--- src/rtl/mole_pkg.sv ---
// mole_pkg: shared state type, counter width and up-window helper for the mole scheduler
package mole_pkg;
  localparam int MS_W = 11;
  typedef enum logic [1:0] {IDLE, WAIT, UP} state_t;
  function automatic logic [MS_W-1:0] up_window(input logic [MS_W-1:0] up_ms, input logic [1:0] level);
    return up_ms >> level;
  endfunction
endpackage

--- src/rtl/mole_scheduler_if.sv ---
// mole_scheduler_if: game-control inputs and LED/pulse outputs of the mole scheduler
interface mole_scheduler_if import mole_pkg::*; #(parameter int NUM_MOLES = 8);
  logic enable;
  logic [1:0] level;
  logic [MS_W-1:0] random_value;
  logic [NUM_MOLES-1:0] buttons;
  logic [NUM_MOLES-1:0] mole_leds;
  logic hit_pulse;
  logic miss_pulse;
  logic wrong_pulse;
  logic busy;
  modport master (
    output enable, level, random_value, buttons,
    input mole_leds, hit_pulse, miss_pulse, wrong_pulse, busy
  );
  modport slave (
    input enable, level, random_value, buttons,
    output mole_leds, hit_pulse, miss_pulse, wrong_pulse, busy
  );
endinterface

--- src/rtl/ms_timer.sv ---
// ms_timer: prescaled millisecond down-counter with a one-cycle expire pulse
module ms_timer import mole_pkg::*; #(
  parameter int CLKS_PER_MS = 50000
) (
  input  logic            clk,
  input  logic            rst,
  input  logic            load,
  input  logic [MS_W-1:0] load_ms,
  output logic            expire
);
  localparam int PW = CLKS_PER_MS > 1 ? $clog2(CLKS_PER_MS) : 1;
  logic [PW-1:0] pre;
  logic [MS_W-1:0] ms;
  logic tick;
  assign tick = pre == PW'(CLKS_PER_MS - 1);
  // expire flags the last cycle of the final millisecond so the next edge lands exactly on the dwell
  assign expire = tick && ms == MS_W'(1);
  always_ff @(posedge clk or posedge rst) begin
    if (rst) begin
      pre <= '0;
      ms  <= '0;
    end else if (load) begin
      pre <= '0;
      ms  <= load_ms;
    end else if (ms != '0) begin
      pre <= tick ? '0 : pre + PW'(1);
      if (tick) ms <= ms - MS_W'(1);
    end
  end
endmodule

--- src/rtl/mole_scheduler.sv ---
// mole_scheduler: idle-gap / mole-up FSM with hole selection, button edge detect and hit/miss reporting
module mole_scheduler import mole_pkg::*; #(
  parameter int CLKS_PER_MS = 50000,
  parameter int NUM_MOLES   = 8,
  parameter int UP_MS       = 1200
) (
  input logic clk,
  input logic rst,
  mole_scheduler_if.slave bus
);
  localparam int IW = $clog2(NUM_MOLES);
  state_t state;
  logic [NUM_MOLES-1:0] buttons_q, press_q, leds;
  logic [IW-1:0] prev_idx, idx_raw, idx_n;
  logic [MS_W-1:0] gap, load_ms;
  logic hit, miss, wrong, busy, expire, load, hit_c;
  always_comb begin
    idx_raw = bus.random_value[IW-1:0];
    idx_n   = idx_raw == prev_idx ? idx_raw + IW'(1) : idx_raw;
    gap     = bus.random_value == '0 ? MS_W'(1) : bus.random_value;
    hit_c   = state == UP && press_q[prev_idx];
    load    = bus.enable && (state == IDLE || (state == WAIT && expire) || (state == UP && (hit_c || expire)));
    load_ms = state == WAIT ? up_window(MS_W'(UP_MS), bus.level) : gap;
  end
  ms_timer #(.CLKS_PER_MS(CLKS_PER_MS)) u_timer (
    .clk(clk), .rst(rst), .load(load), .load_ms(load_ms), .expire(expire)
  );
  // prev_idx doubles as the lit hole while UP; press_q is the registered rising edge
  always_ff @(posedge clk or posedge rst) begin
    if (rst) begin
      state     <= IDLE;
      leds      <= '0;
      hit       <= 1'b0;
      miss      <= 1'b0;
      wrong     <= 1'b0;
      busy      <= 1'b0;
      buttons_q <= '0;
      press_q   <= '0;
      prev_idx  <= IW'(NUM_MOLES - 1);
    end else begin
      buttons_q <= bus.buttons;
      press_q   <= bus.buttons & ~buttons_q;
      hit       <= 1'b0;
      miss      <= 1'b0;
      wrong     <= 1'b0;
      if (!bus.enable) begin
        state <= IDLE;
        leds  <= '0;
        busy  <= 1'b0;
      end else if (state == IDLE) begin
        state <= WAIT;
        busy  <= 1'b1;
      end else if (state == WAIT) begin
        if (expire) begin
          state    <= UP;
          prev_idx <= idx_n;
          leds     <= NUM_MOLES'(1) << idx_n;
        end
      end else begin
        // a wrong press never masks the timeout, otherwise the window could never close
        wrong <= |(press_q & ~leds);
        if (hit_c || expire) begin
          state <= WAIT;
          leds  <= '0;
          hit   <= hit_c;
          miss  <= !hit_c;
        end
      end
    end
  end
  assign bus.mole_leds   = leds;
  assign bus.hit_pulse   = hit;
  assign bus.miss_pulse  = miss;
  assign bus.wrong_pulse = wrong;
  assign bus.busy        = busy;
endmodule

--- src/flat_wrapper.sv ---
// flat-port wrapper written by rule: the top's interface ports become plain ports
module mole_scheduler_flat import mole_pkg::*;
#(
  parameter int CLKS_PER_MS = 50000,
  parameter int NUM_MOLES   = 8,
  parameter int UP_MS       = 1200
)
  (clk, rst, bus_enable, bus_level, bus_random_value, bus_buttons, bus_mole_leds, bus_hit_pulse, bus_miss_pulse, bus_wrong_pulse, bus_busy);
  mole_scheduler_if #(.NUM_MOLES(NUM_MOLES)) bus_i ();
  input logic clk;
  input logic rst;
  input wire logic [$bits(bus_i.enable)-1:0] bus_enable;
  input wire logic [$bits(bus_i.level)-1:0] bus_level;
  input wire logic [$bits(bus_i.random_value)-1:0] bus_random_value;
  input wire logic [$bits(bus_i.buttons)-1:0] bus_buttons;
  output wire logic [$bits(bus_i.mole_leds)-1:0] bus_mole_leds;
  output wire logic [$bits(bus_i.hit_pulse)-1:0] bus_hit_pulse;
  output wire logic [$bits(bus_i.miss_pulse)-1:0] bus_miss_pulse;
  output wire logic [$bits(bus_i.wrong_pulse)-1:0] bus_wrong_pulse;
  output wire logic [$bits(bus_i.busy)-1:0] bus_busy;
  assign bus_i.enable = bus_enable;
  assign bus_i.level = bus_level;
  assign bus_i.random_value = bus_random_value;
  assign bus_i.buttons = bus_buttons;
  assign bus_mole_leds = bus_i.mole_leds;
  assign bus_hit_pulse = bus_i.hit_pulse;
  assign bus_miss_pulse = bus_i.miss_pulse;
  assign bus_wrong_pulse = bus_i.wrong_pulse;
  assign bus_busy = bus_i.busy;
  mole_scheduler #(.CLKS_PER_MS(CLKS_PER_MS), .NUM_MOLES(NUM_MOLES), .UP_MS(UP_MS)) u_core (.clk(clk), .rst(rst), .bus(bus_i));
endmodule
--- config.mk ---
export PLATFORM = ihp-sg13g2
export DESIGN_NAME = mole_scheduler_flat
export DESIGN_NICKNAME = d
export VERILOG_FILES = /design/src/rtl/mole_pkg.sv /design/src/rtl/mole_scheduler_if.sv /design/src/rtl/ms_timer.sv /design/src/rtl/mole_scheduler.sv /design/src/flat_wrapper.sv
export SDC_FILE = /design/constraint.sdc
export NUM_CORES = 1
export LEC_CHECK = 0
export ABC_AREA = 1
export BUFFER_PORTS_ARGS = -buffer_cell sg13g2_buf_2
export CORE_MARGIN = 24
export CORE_UTILIZATION = 65
export CTS_BUF_LIST = sg13g2_buf_8
export DETAILED_ROUTE_END_ITERATION = 12
export PLACE_DENSITY = 0.87
export SYNTH_ARGS = -nofsm -noshare
export SYNTH_HDL_FRONTEND = slang
export SYNTH_SLANG_ARGS = --single-unit
export TNS_END_PERCENT = 5
--- constraint.sdc ---
create_clock -name clk -period 3 [get_ports clk]
set_input_delay 0.6 -clock clk [delete_from_list [all_inputs] [get_ports clk]]
set_output_delay 0.6 -clock clk [all_outputs]
set_load 0.05 [all_outputs]
==> results of run 1 <==
-- how the worst max path moves through the flow --
stage	end	slack, ps	cells past startpoint
floorplan	u_core.bus.busy	1140	1
global placement	u_core.u_timer.pre[14]	1270	14
detailed placement	u_core.u_timer.ms[8]	1170	14
CTS	u_core.u_timer.pre[14]	1130	14
global route	u_core.u_timer.ms[9]	900	14
finish	u_core.u_timer.pre[14]	1070	14
-- flip-flops by register name, indices dropped and copies added, names as in the netlist --
name / cells
u_core.bus.miss_pulse: 1
u_core.buttons_q: 8
u_core.bus.hit_pulse: 1
u_core.u_timer.pre: 16
u_core.bus.mole_leds: 8
u_core.press_q: 8
u_core.prev_idx: 3
u_core.u_timer.ms: 11
u_core.state: 2
u_core.bus.busy: 1
u_core.bus.wrong_pulse: 1
-- layout by cell type, fill, tap and decap left out --
master,n
buf_8,17
nor2b_2,1
nor3_1,15
nand3_1,32
nor3_2,2
nor4_1,3
a21oi_1,12
nand3b_1,4
nand4_1,11
inv_1,52
nor2_2,4
a21o_1,3
xnor2_1,10
inv_2,4
and2_1,1
and4_1,1
nand2_1,126
xor2_1,4
buf_1,20
nand2b_1,7
nand2_2,3
nor2b_1,12
dfrbpq_1,60
a221oi_1,3
buf_2,35
nor2_1,33
a22oi_1,1
and3_1,1
o21ai_1,26
-- power groups by stage --
| stage | Clock, mW | Combinational (mW) | Sequential (mW) |
|---|---|---|---|
| after global placement | 0 | 0.326 | 1.28 |
| after floorplan | 0 | 0.258 | 1.27 |
| after CTS | 0.650 | 0.344 | 1.27 |
| after global routing | 0.682 | 0.391 | 1.28 |
| final | 0.639 | 0.347 | 1.27 |
| after detailed placement | 0 | 0.340 | 1.28 |
-- metal layers --
metal   GRT usage, %  up-vias  routed length, um
Metal1             -     1592                  -
Metal2         20.61     1379               6139
Metal3         10.94      100               4553
Metal4             0        0                428
Metal5             0        -                  0
-- final cells by class --
cell class | count | share of cell area [%]
clock buffers | 17 | 5.837
clock inverters | 4 | 0.3170
inverters | 52 | 4.226
flip-flops and latches | 60 | 42.79
repair buffers | 55 | 6.735
multi-input cells | 315 | 40.10
-- logic make-up (layout without fill, tap and decap cells) --
kind of cell | Yosys count | count (layout) | synth area share [%]
AND/OR/NAND/NOR | 256 | 256 | 34.77
buffers and inverters | 63 | 128 | 6.356
flip-flops | 60 | 60 | 48.34
AO/OA/AOI/OAI | 45 | 45 | 7.191
XOR/XNOR | 14 | 14 | 3.342
==> results.sh, run 1 <==
export IMPL_run_status="finished, violations left"
export IMPL_max_freq_ghz=0.5191
export IMPL_ctsHoldBuffers=0
export IMPL_remaining_drc_errors=0
export IMPL_netlist_top_cells_area="dfrbpq_1 (48%), nand2_1 (15%), nand3_1 (4.8%)"
export IMPL_worst_pin_slew_ps=285.5
export IMPL_synth_sequential_area_ratio_pct=48.34
export IMPL_launching_point_of_the_worst_reg2reg_path="u_core.prev_idx[1]"
export IMPL_maxSlewHeadroom_pct=88.61
export IMPL_synthesis_yosys_warnings=1
export IMPL_grt_pass1_wl_mm=18.46
export IMPL_number_of_antenna_violations_at_the_first_check_in_global_routing=0
export IMPL_crit_share_post_route_pct=64.21
export IMPL_h_tree_depth=4
export IMPL_drt_first_iter_violations=267
export IMPL_timing_critical_path_cells="inv_2 -> nand2_1 -> nand3_1 -> nand2_1 -> nand2_1 -> nand3_1 -> nand3_1 -> nand3_1 -> buf_1 -> o21ai_1 -> inv_2 -> buf_1 -> nand2_1 -> nor2_1"
export IMPL_place_inst=482
export IMPL_critical_path_buf_inv_count=4
export IMPL_power_density_nw_per_um2=328.8
export IMPL_fin_hold_ws_ps=226.6
export IMPL_p_sw_mw=0.5003
export IMPL_end_kind="register"
export IMPL_worstHoldEndpoint="u_core.press_q[4]"
export IMPL_post_drt_wl_per_cell_um=22.11
export IMPL_clkPwrFrac_pct=28.3
export IMPL_fanout_violations=1
export IMPL_gr_total_overflow=0
export IMPL_maxCapViolCount=0
export IMPL_route_final_wire_length_mm=11.12
export IMPL_finalHoldViolations=0
export IMPL_ff_latch_area_um2=2939
export IMPL_start_kind="register"
export IMPL_grt_setup_unrepaired="no"
export IMPL_fill_cells=382
export IMPL_finalInstanceArea_um2=6869
export IMPL_cell_row_count=24
export IMPL_mappedNetlistArea_um2=6080
export IMPL_core_area_um2=8753
export IMPL_timing_rr_end="u_core.u_timer.pre[14]"
export IMPL_worst_setup_path_startpoint="u_core.prev_idx[1]"
export IMPL_final_setup_viol_count=0
export IMPL_dieArea_um2=20940
export IMPL_start_util_pct=69.47
export IMPL_synth_seq_cells=60
export IMPL_p_sw_share_pct=22.15
export IMPL_min_from="u_core.buttons_q[4]"
export IMPL_finalWeightedCongestion=0.4907
export IMPL_clk_pin_slew_worst_paths_ps=30
export IMPL_total_power_mw=2.258
export IMPL_cts_inserted_buffers=17
export IMPL_post_synth_top_area_cell="dfrbpq_1"
export IMPL_clkLatencyLatePin_ps=220
export IMPL_cp_max_fo=7
export IMPL_hpwl_reported_at_the_end_of_detailed_placement_mm=8.764
export IMPL_worst_path_largest_cell_delay_ps=260
export IMPL_tapCellCount=0
export IMPL_clockRootBuffer="buf_8"
export IMPL_worst_endpoint_required_ps=3100
export IMPL_routed_via_density=6.105
export IMPL_worstHoldPathType="reg -> reg"
export IMPL_critical_path_slowest_cell="dfrbpq_1"
export IMPL_violations="max-fanout violations"
export IMPL_detailed_place_area_um2=6447
export IMPL_number_of_cells_in_the_finished_layout_apart_from_fillers=503
export IMPL_layout_drive_gt1_share_pct=13.12
export IMPL_total_leakage_power_nw=157.1
export IMPL_post_synth_cell_area_avg_um2=13.88
export IMPL_power_internal_mw=1.758
export IMPL_post_synth_inst_count=438
export IMPL_ctsLongestPathBuffers=2
export IMPL_nets_finish=525
export IMPL_critPathArrivalTime_ps=2020
export IMPL_global_route_usage_total_pct=7.605
export IMPL_detailedRoute_firstPassIterationCount=4
export IMPL_numPortBuffers=35
export IMPL_synthMostInstantiatedCell="nand2_1"
export IMPL_cts_repair_resize_count=0
export IMPL_cts_tree="done"
export IMPL_setup_tns_ps=0
export IMPL_synth_top_flop_cell="dfrbpq_1"
export IMPL_setup_worst_path_class="reg -> reg"
export IMPL_cts_sinks=60
export IMPL_yosys_area_top_type_share_pct=48.34
export IMPL_worstHoldPathCells=1
export IMPL_antennaDiodeCount=0
export IMPL_ys_top_cells_by_count="nand2_1 (126), dfrbpq_1 (60), inv_1 (48), nor2_1 (33), nand3_1 (32)"
export IMPL_die_w_um=144.7
export IMPL_final_max_slew_violation_count=0
export IMPL_combPwrFrac_pct=15.4
export IMPL_final_cell_utilization_of_the_core_pct=78.48
export IMPL_detailroute_via_count=3071
export IMPL_period_minus_slack_ps=1926
export IMPL_irDropWorstVdd_uv=5584
export IMPL_r2r_cells=14
export IMPL_fp_dieH_um=144.7
export IMPL_power_share_sequential_pct=56.4
export IMPL_route_antenna_remaining_nets=0
export IMPL_finClkSkew_ps=3.315
export IMPL_path_delay_family="simple AND/OR/NAND/NOR gates"
export IMPL_io_pin_count=36
export IMPL_area_growth_syn_to_layout_pct=12.98
export IMPL_dp_worst_setup_slack_ps=1172
export IMPL_maximum_number_of_pins_on_one_net_before_global_route_repair=17
export IMPL_synth_fp_nets=462
export IMPL_cts_repair_timing_setup_buffer_count=0
export IMPL_number_of_different_library_cells_in_the_post_synthesis_netlist=29
export IMPL_ff2ff_setup_slack_ps=1070
export IMPL_multiInputGateArea_um2=2754
export IMPL_setup_slack_ps=1074
export IMPL_vias_in_the_first_global_route=3046
No activity file was read; power rests on OpenSTA's default activity.
==> run 2, diff against run 1 <==
- CORE_UTILIZATION: 65 -> 54
- PLACE_DENSITY: 0.87 -> 0.77
- clock period: 3 -> 1.6 ns (I/O delays scaled with it)
==> results.sh, run 2 (synthesis results as in run 1) <==
export IMPL_layout_common_cells="nand2_1 (122), dfrbpq_1 (53), inv_1 (50)"
export IMPL_route_final_wire_length_mm=11.35
export IMPL_total_power_mw=4.267
export IMPL_violations="max-fanout violations"
export IMPL_h_tree_depth=4
export IMPL_io_pin_count=36
export IMPL_start_kind="register"
export IMPL_worst_pin_slew_ps=267.4
export IMPL_vias_in_the_first_global_route=3178
export IMPL_end_kind="register"
export IMPL_maxCapViolCount=0
export IMPL_gr_total_overflow=0
export IMPL_area_growth_syn_to_layout_pct=16.53
export IMPL_numPortBuffers=35
export IMPL_tapCellCount=0
export IMPL_critical_path_slowest_cell="dfrbpq_1"
export IMPL_cp_max_fo=8
export IMPL_total_leakage_power_nw=273.3
export IMPL_setup_worst_path_class="reg -> reg"
export IMPL_detailedRoute_firstPassIterationCount=4
export IMPL_fill_cells=549
export IMPL_grt_pass1_wl_mm=18.48
export IMPL_max_freq_ghz=0.6614
export IMPL_critPathArrivalTime_ps=1620
export IMPL_worst_setup_path_startpoint="u_core.u_timer.ms[4]"
export IMPL_routed_via_density=5.913
export IMPL_final_setup_viol_count=0
export IMPL_timing_critical_path_cells="nor2_1 -> nand3_1 -> nor3_1 -> nand3_1 -> nand2_1 -> nand3_1 -> o21ai_1 -> buf_8 -> buf_2 -> nand2_1 -> nand2_1"
export IMPL_crit_share_post_route_pct=94.50
export IMPL_run_status="finished, violations left"
export IMPL_core_area_um2=10830
export IMPL_fanout_violations=1
export IMPL_remaining_drc_errors=0
export IMPL_clkLatencyLatePin_ps=230
export IMPL_launching_point_of_the_worst_reg2reg_path="u_core.u_timer.ms[4]"
export IMPL_number_of_antenna_violations_at_the_first_check_in_global_routing=0
export IMPL_setup_tns_ps=0
export IMPL_setup_slack_ps=88.03
export IMPL_finalInstanceArea_um2=7085
export IMPL_cts_inserted_buffers=17
export IMPL_power_density_nw_per_um2=602.3
export IMPL_clk_pin_slew_worst_paths_ps=30
export IMPL_finalWeightedCongestion=0.4761
export IMPL_final_max_slew_violation_count=0
export IMPL_mostFrequentLayoutCell="nand2_1"
export IMPL_hpwl_reported_at_the_end_of_detailed_placement_mm=8.887
export IMPL_ctsLongestPathBuffers=2
export IMPL_cts_tree="done"
export IMPL_period_minus_slack_ps=1512
export IMPL_finalHoldViolations=0
export IMPL_detailroute_via_count=3051
export IMPL_drt_first_iter_violations=160
export IMPL_grt_setup_unrepaired="yes"
export IMPL_maximum_number_of_pins_on_one_net_before_global_route_repair=17
export IMPL_worst_endpoint_required_ps=1700
export IMPL_multiInputGateArea_um2=2791
export IMPL_post_drt_wl_per_cell_um=22.00
export IMPL_cell_row_count=27
export IMPL_irDropWorstVdd_uv=11830
export IMPL_clockRootBuffer="buf_8"
export IMPL_top_regs="u_core.u_timer.pre (16), u_core.u_timer.ms (11)"
export IMPL_dieArea_um2=23750
export IMPL_fp_dieH_um=154.1
export IMPL_ff_latch_area_um2=2952
export IMPL_die_w_um=154.1
export IMPL_finClkSkew_ps=12.89
export IMPL_ff2ff_setup_slack_ps=90
export IMPL_worstHoldPathType="in -> reg"
export IMPL_nets_finish=538
export IMPL_largest_register_ff_count=16
export IMPL_largest_register="u_core.u_timer.pre"
export IMPL_cts_sinks=60
export IMPL_antennaDiodeCount=0
export IMPL_detailed_place_area_um2=6572
export IMPL_worst_path_largest_cell_delay_ps=220
export IMPL_global_route_usage_total_pct=6.846
export IMPL_dp_worst_setup_slack_ps=52.57
export IMPL_fin_hold_ws_ps=184.6
export IMPL_min_from="bus_buttons[0]"
export IMPL_start_util_pct=56.16
export IMPL_route_antenna_remaining_nets=0
export IMPL_layout_drive_gt1_share_pct=18.22
export IMPL_maxSlewHeadroom_pct=89.34
==> run 2: per-stage QoR <==
| stage | utilization (%) | cells |
|---|---|---|
| finish | 65.44 | 516 |
| global route | 65.44 | 516 |
| CTS | 64.61 | 514 |
| detailed placement | 60.70 | 493 |
| global placement | 60.70 | 493 |
| floorplan | - | 438 |
==> run 2: critical path, delay by kind of cell (launching register included) <==
family          cells  cell delay, ps
compound gates      1             120
simple gates        8             850
flops               1             220
buf+inv             2             230
==> run 2: path summary, 6_finish.rpt <==
check,to,cells past startpoint
hold reg to reg,u_core.press_q[1],1
setup / recovery,u_core.u_timer.ms[3],11
hold / removal,u_core.buttons_q[0],1
max in group asynchronous,u_core.u_timer.ms[10],4
setup reg to reg,u_core.u_timer.ms[3],11
min in group asynchronous,u_core.u_timer.pre[1],2
==> run 2: power by group <==
part           internal, mW  switching [mW]
Sequential             2.28           0.107
Combinational         0.273           0.402
Clock                 0.777           0.432
Total                  3.33           0.941
==> run 2: final cells by class <==
class	count	share of cell area (%)
flip-flops and latches	60	41.66
multi-input cells	315	39.39
repair buffers	68	8.835
clock buffers	17	5.659
inverters	52	4.149
clock inverters	4	0.3073
==> run 2: timing repair <==
action,4_1_cts,5_1_grt
endpoints found under the setup margin,0,34
hold buffers,0,0
gates resized for setup,0,23
setup buffers,0,2
==> run 2: layer usage <==
layer   global-route usage (%)  up-vias  wire (um)
Metal5                       0        -         10
Metal4                 0.01916        2        293
Metal3                   11.04       62       4988
Metal2                   16.98     1378       6061
Metal1                       -     1609          -
==> run 3, diff against run 2 <==
- clock period: 1.6 -> 1.3 ns (I/O delays scaled with it)
==> results.sh, run 3 (synthesis results as in run 1) <==
export IMPL_number_of_antenna_violations_at_the_first_check_in_global_routing=0
export IMPL_worst_pin_slew_ps=295.3
export IMPL_r2r_cells=13
export IMPL_die_w_um=154.1
export IMPL_power_density_nw_per_um2=707.4
export IMPL_worst_path_largest_cell_delay_ps=180
export IMPL_gr_total_overflow=0
export IMPL_setup_worst_path_class="reg -> reg"
export IMPL_area_growth_syn_to_layout_pct=27.75
export IMPL_timing_rr_end="u_core.u_timer.ms[2]"
export IMPL_io_pin_count=36
export IMPL_remaining_drc_errors=0
export IMPL_detailroute_via_count=3440
export IMPL_grt_pass1_wl_mm=20.02
export IMPL_critical_path_slowest_cell="dfrbpq_2"
export IMPL_critPathArrivalTime_ps=1580
export IMPL_ctsHoldBuffers=0
export IMPL_global_route_usage_total_pct=7.386
export IMPL_cts_inserted_buffers=17
export IMPL_hpwl_reported_at_the_end_of_detailed_placement_mm=9.394
export IMPL_maximum_number_of_pins_on_one_net_before_global_route_repair=17
export IMPL_launching_point_of_the_worst_reg2reg_path="u_core.u_timer.ms[2]"
export IMPL_finalWeightedCongestion=0.4732
export IMPL_worst_setup_path_startpoint="u_core.u_timer.ms[2]"
export IMPL_cell_row_count=27
export IMPL_grt_busiest_layer="Metal2"
export IMPL_layout_drive_gt1_share_pct=18.38
export IMPL_ff2ff_setup_slack_ps=-170
export IMPL_route_final_wire_length_mm=12.22
export IMPL_numPortBuffers=35
export IMPL_cts_sinks=60
export IMPL_mostFrequentLayoutCell="nand2_1"
export IMPL_cts_tree="done"
export IMPL_fill_cells=516
export IMPL_period_minus_slack_ps=1466
export IMPL_largest_register="u_core.u_timer.pre"
export IMPL_start_util_pct=56.16
export IMPL_irDropWorstVdd_uv=6456
export IMPL_setup_slack_ps=-166.1
export IMPL_fp_dieH_um=154.1
export IMPL_setup_tns_ps=-3267
export IMPL_gr_usage_metal3_pct=10.84
export IMPL_combPwrFrac_pct=20.3
export IMPL_total_power_mw=5.494
export IMPL_drt_first_iter_violations=277
export IMPL_finalHoldViolations=0
export IMPL_clkLatencyLatePin_ps=230
export IMPL_clkPwrFrac_pct=27.4
export IMPL_detailed_place_area_um2=7145
export IMPL_max_freq_ghz=0.6821
export IMPL_layout_common_cells="nand2_1 (114), buf_1 (99), dfrbpq_1 (57)"
export IMPL_min_from="bus_buttons[3]"
export IMPL_tapCellCount=0
export IMPL_worstHoldPathType="in -> reg"
export IMPL_vias_in_the_first_global_route=3336
export IMPL_power_internal_mw=4.226
export IMPL_violations="max-fanout violations, negative setup slack"
export IMPL_final_cell_utilization_of_the_core_pct=71.74
export IMPL_nets_finish=626
export IMPL_grt_util_metal4_pct=0
export IMPL_ctsLongestPathBuffers=2
export IMPL_worstHoldPathCells=1
export IMPL_finalInstanceArea_um2=7767
export IMPL_detailedRoute_firstPassIterationCount=5
export IMPL_worst_endpoint_required_ps=1410
export IMPL_core_area_um2=10830
export IMPL_dieArea_um2=23750
export IMPL_cp_max_fo=8
export IMPL_finClkSkew_ps=4.104
export IMPL_grt_use_metal2_pct=19.74
export IMPL_worstHoldEndpoint="u_core.buttons_q[3]"
export IMPL_largest_register_ff_count=16
export IMPL_clk_pin_slew_worst_paths_ps=30
export IMPL_grt_setup_unrepaired="yes"
export IMPL_clockRootBuffer="buf_8"
export IMPL_final_max_slew_violation_count=0
export IMPL_end_kind="register"
export IMPL_top_regs="u_core.u_timer.pre (16), u_core.u_timer.ms (11)"
export IMPL_antennaDiodeCount=0
export IMPL_timing_critical_path_cells="nor2_2 -> nand3_1 -> buf_1 -> nor3_2 -> nand2_2 -> nand3_1 -> nand3_1 -> buf_2 -> buf_2 -> nand2_1 -> nand2_1 -> nand2_2 -> nand2_2"
export IMPL_place_inst=572
export IMPL_maxCapViolCount=0
export IMPL_fanout_violations=1
export IMPL_post_drt_wl_per_cell_um=20.23
export IMPL_dp_worst_setup_slack_ps=-168.3
export IMPL_h_tree_depth=4
export IMPL_number_of_cells_in_the_finished_layout_apart_from_fillers=604
export IMPL_total_leakage_power_nw=238.8
export IMPL_maxSlewHeadroom_pct=88.22
export IMPL_route_antenna_remaining_nets=0
export IMPL_p_sw_mw=1.268
export IMPL_final_setup_viol_count=38
export IMPL_start_kind="register"
export IMPL_run_status="finished, violations left"
export IMPL_crit_share_post_route_pct=112.8
export IMPL_routed_via_density=5.695
export IMPL_power_share_sequential_pct=52.3
export IMPL_fin_hold_ws_ps=127.1
export IMPL_p_sw_share_pct=23.07
-- run 3: worst max path at each step --
stage | end | slack (ps) | cells past startpoint
floorplan | u_core.u_timer.ms[0] | 20 | 12
global placement | u_core.u_timer.ms[3] | -130 | 10
detailed placement | u_core.u_timer.ms[2] | -170 | 12
CTS | u_core.u_timer.ms[2] | -90 | 11
global route | u_core.u_timer.ms[4] | -290 | 11
finish | u_core.u_timer.ms[2] | -170 | 13
-- run 3: layout make-up --
cell class / count / area (um2) / share of cell area, %
Clock buffer: 17 / 401.0 / 5.162
Clock inverter: 4 / 21.77 / 0.2803
Inverter: 52 / 292.1 / 3.761
Multi-Input combinational cell: 315 / 2830 / 36.44
Sequential cell: 60 / 2945 / 37.91
Timing Repair Buffer: 156 / 1277 / 16.44
-- run 3: power by group through the flow --
stage          registers, mW  clock network (mW)  logic (mW)
2_1_floorplan           2.92                   0       0.595
3_3_place_gp            2.88                   0       0.989
3_5_place_dp            2.89                   0        1.02
4_1_cts                 2.88                1.53        1.08
5_1_grt                 2.89                1.61        1.24
6_report                2.87                1.51        1.11
-- run 3: repair_timing --
item,4_1_cts,5_1_grt
gates resized for setup,25,7
setup endpoints to repair,35,40
setup buffers,7,4
pin swaps,18,3
-- run 3: per-layer routing --
metal	vias up	routed length, um
Metal5	-	15
Metal4	4	622
Metal3	137	5039
Metal2	1499	6540
Metal1	1800	-
-- run 3: critical path, delay by kind of cell (launching register included) --
kind,cells,cell delay (ps)
flip-flops,1,180
AND/OR/NAND/NOR,10,810
buffers and inverters,3,370
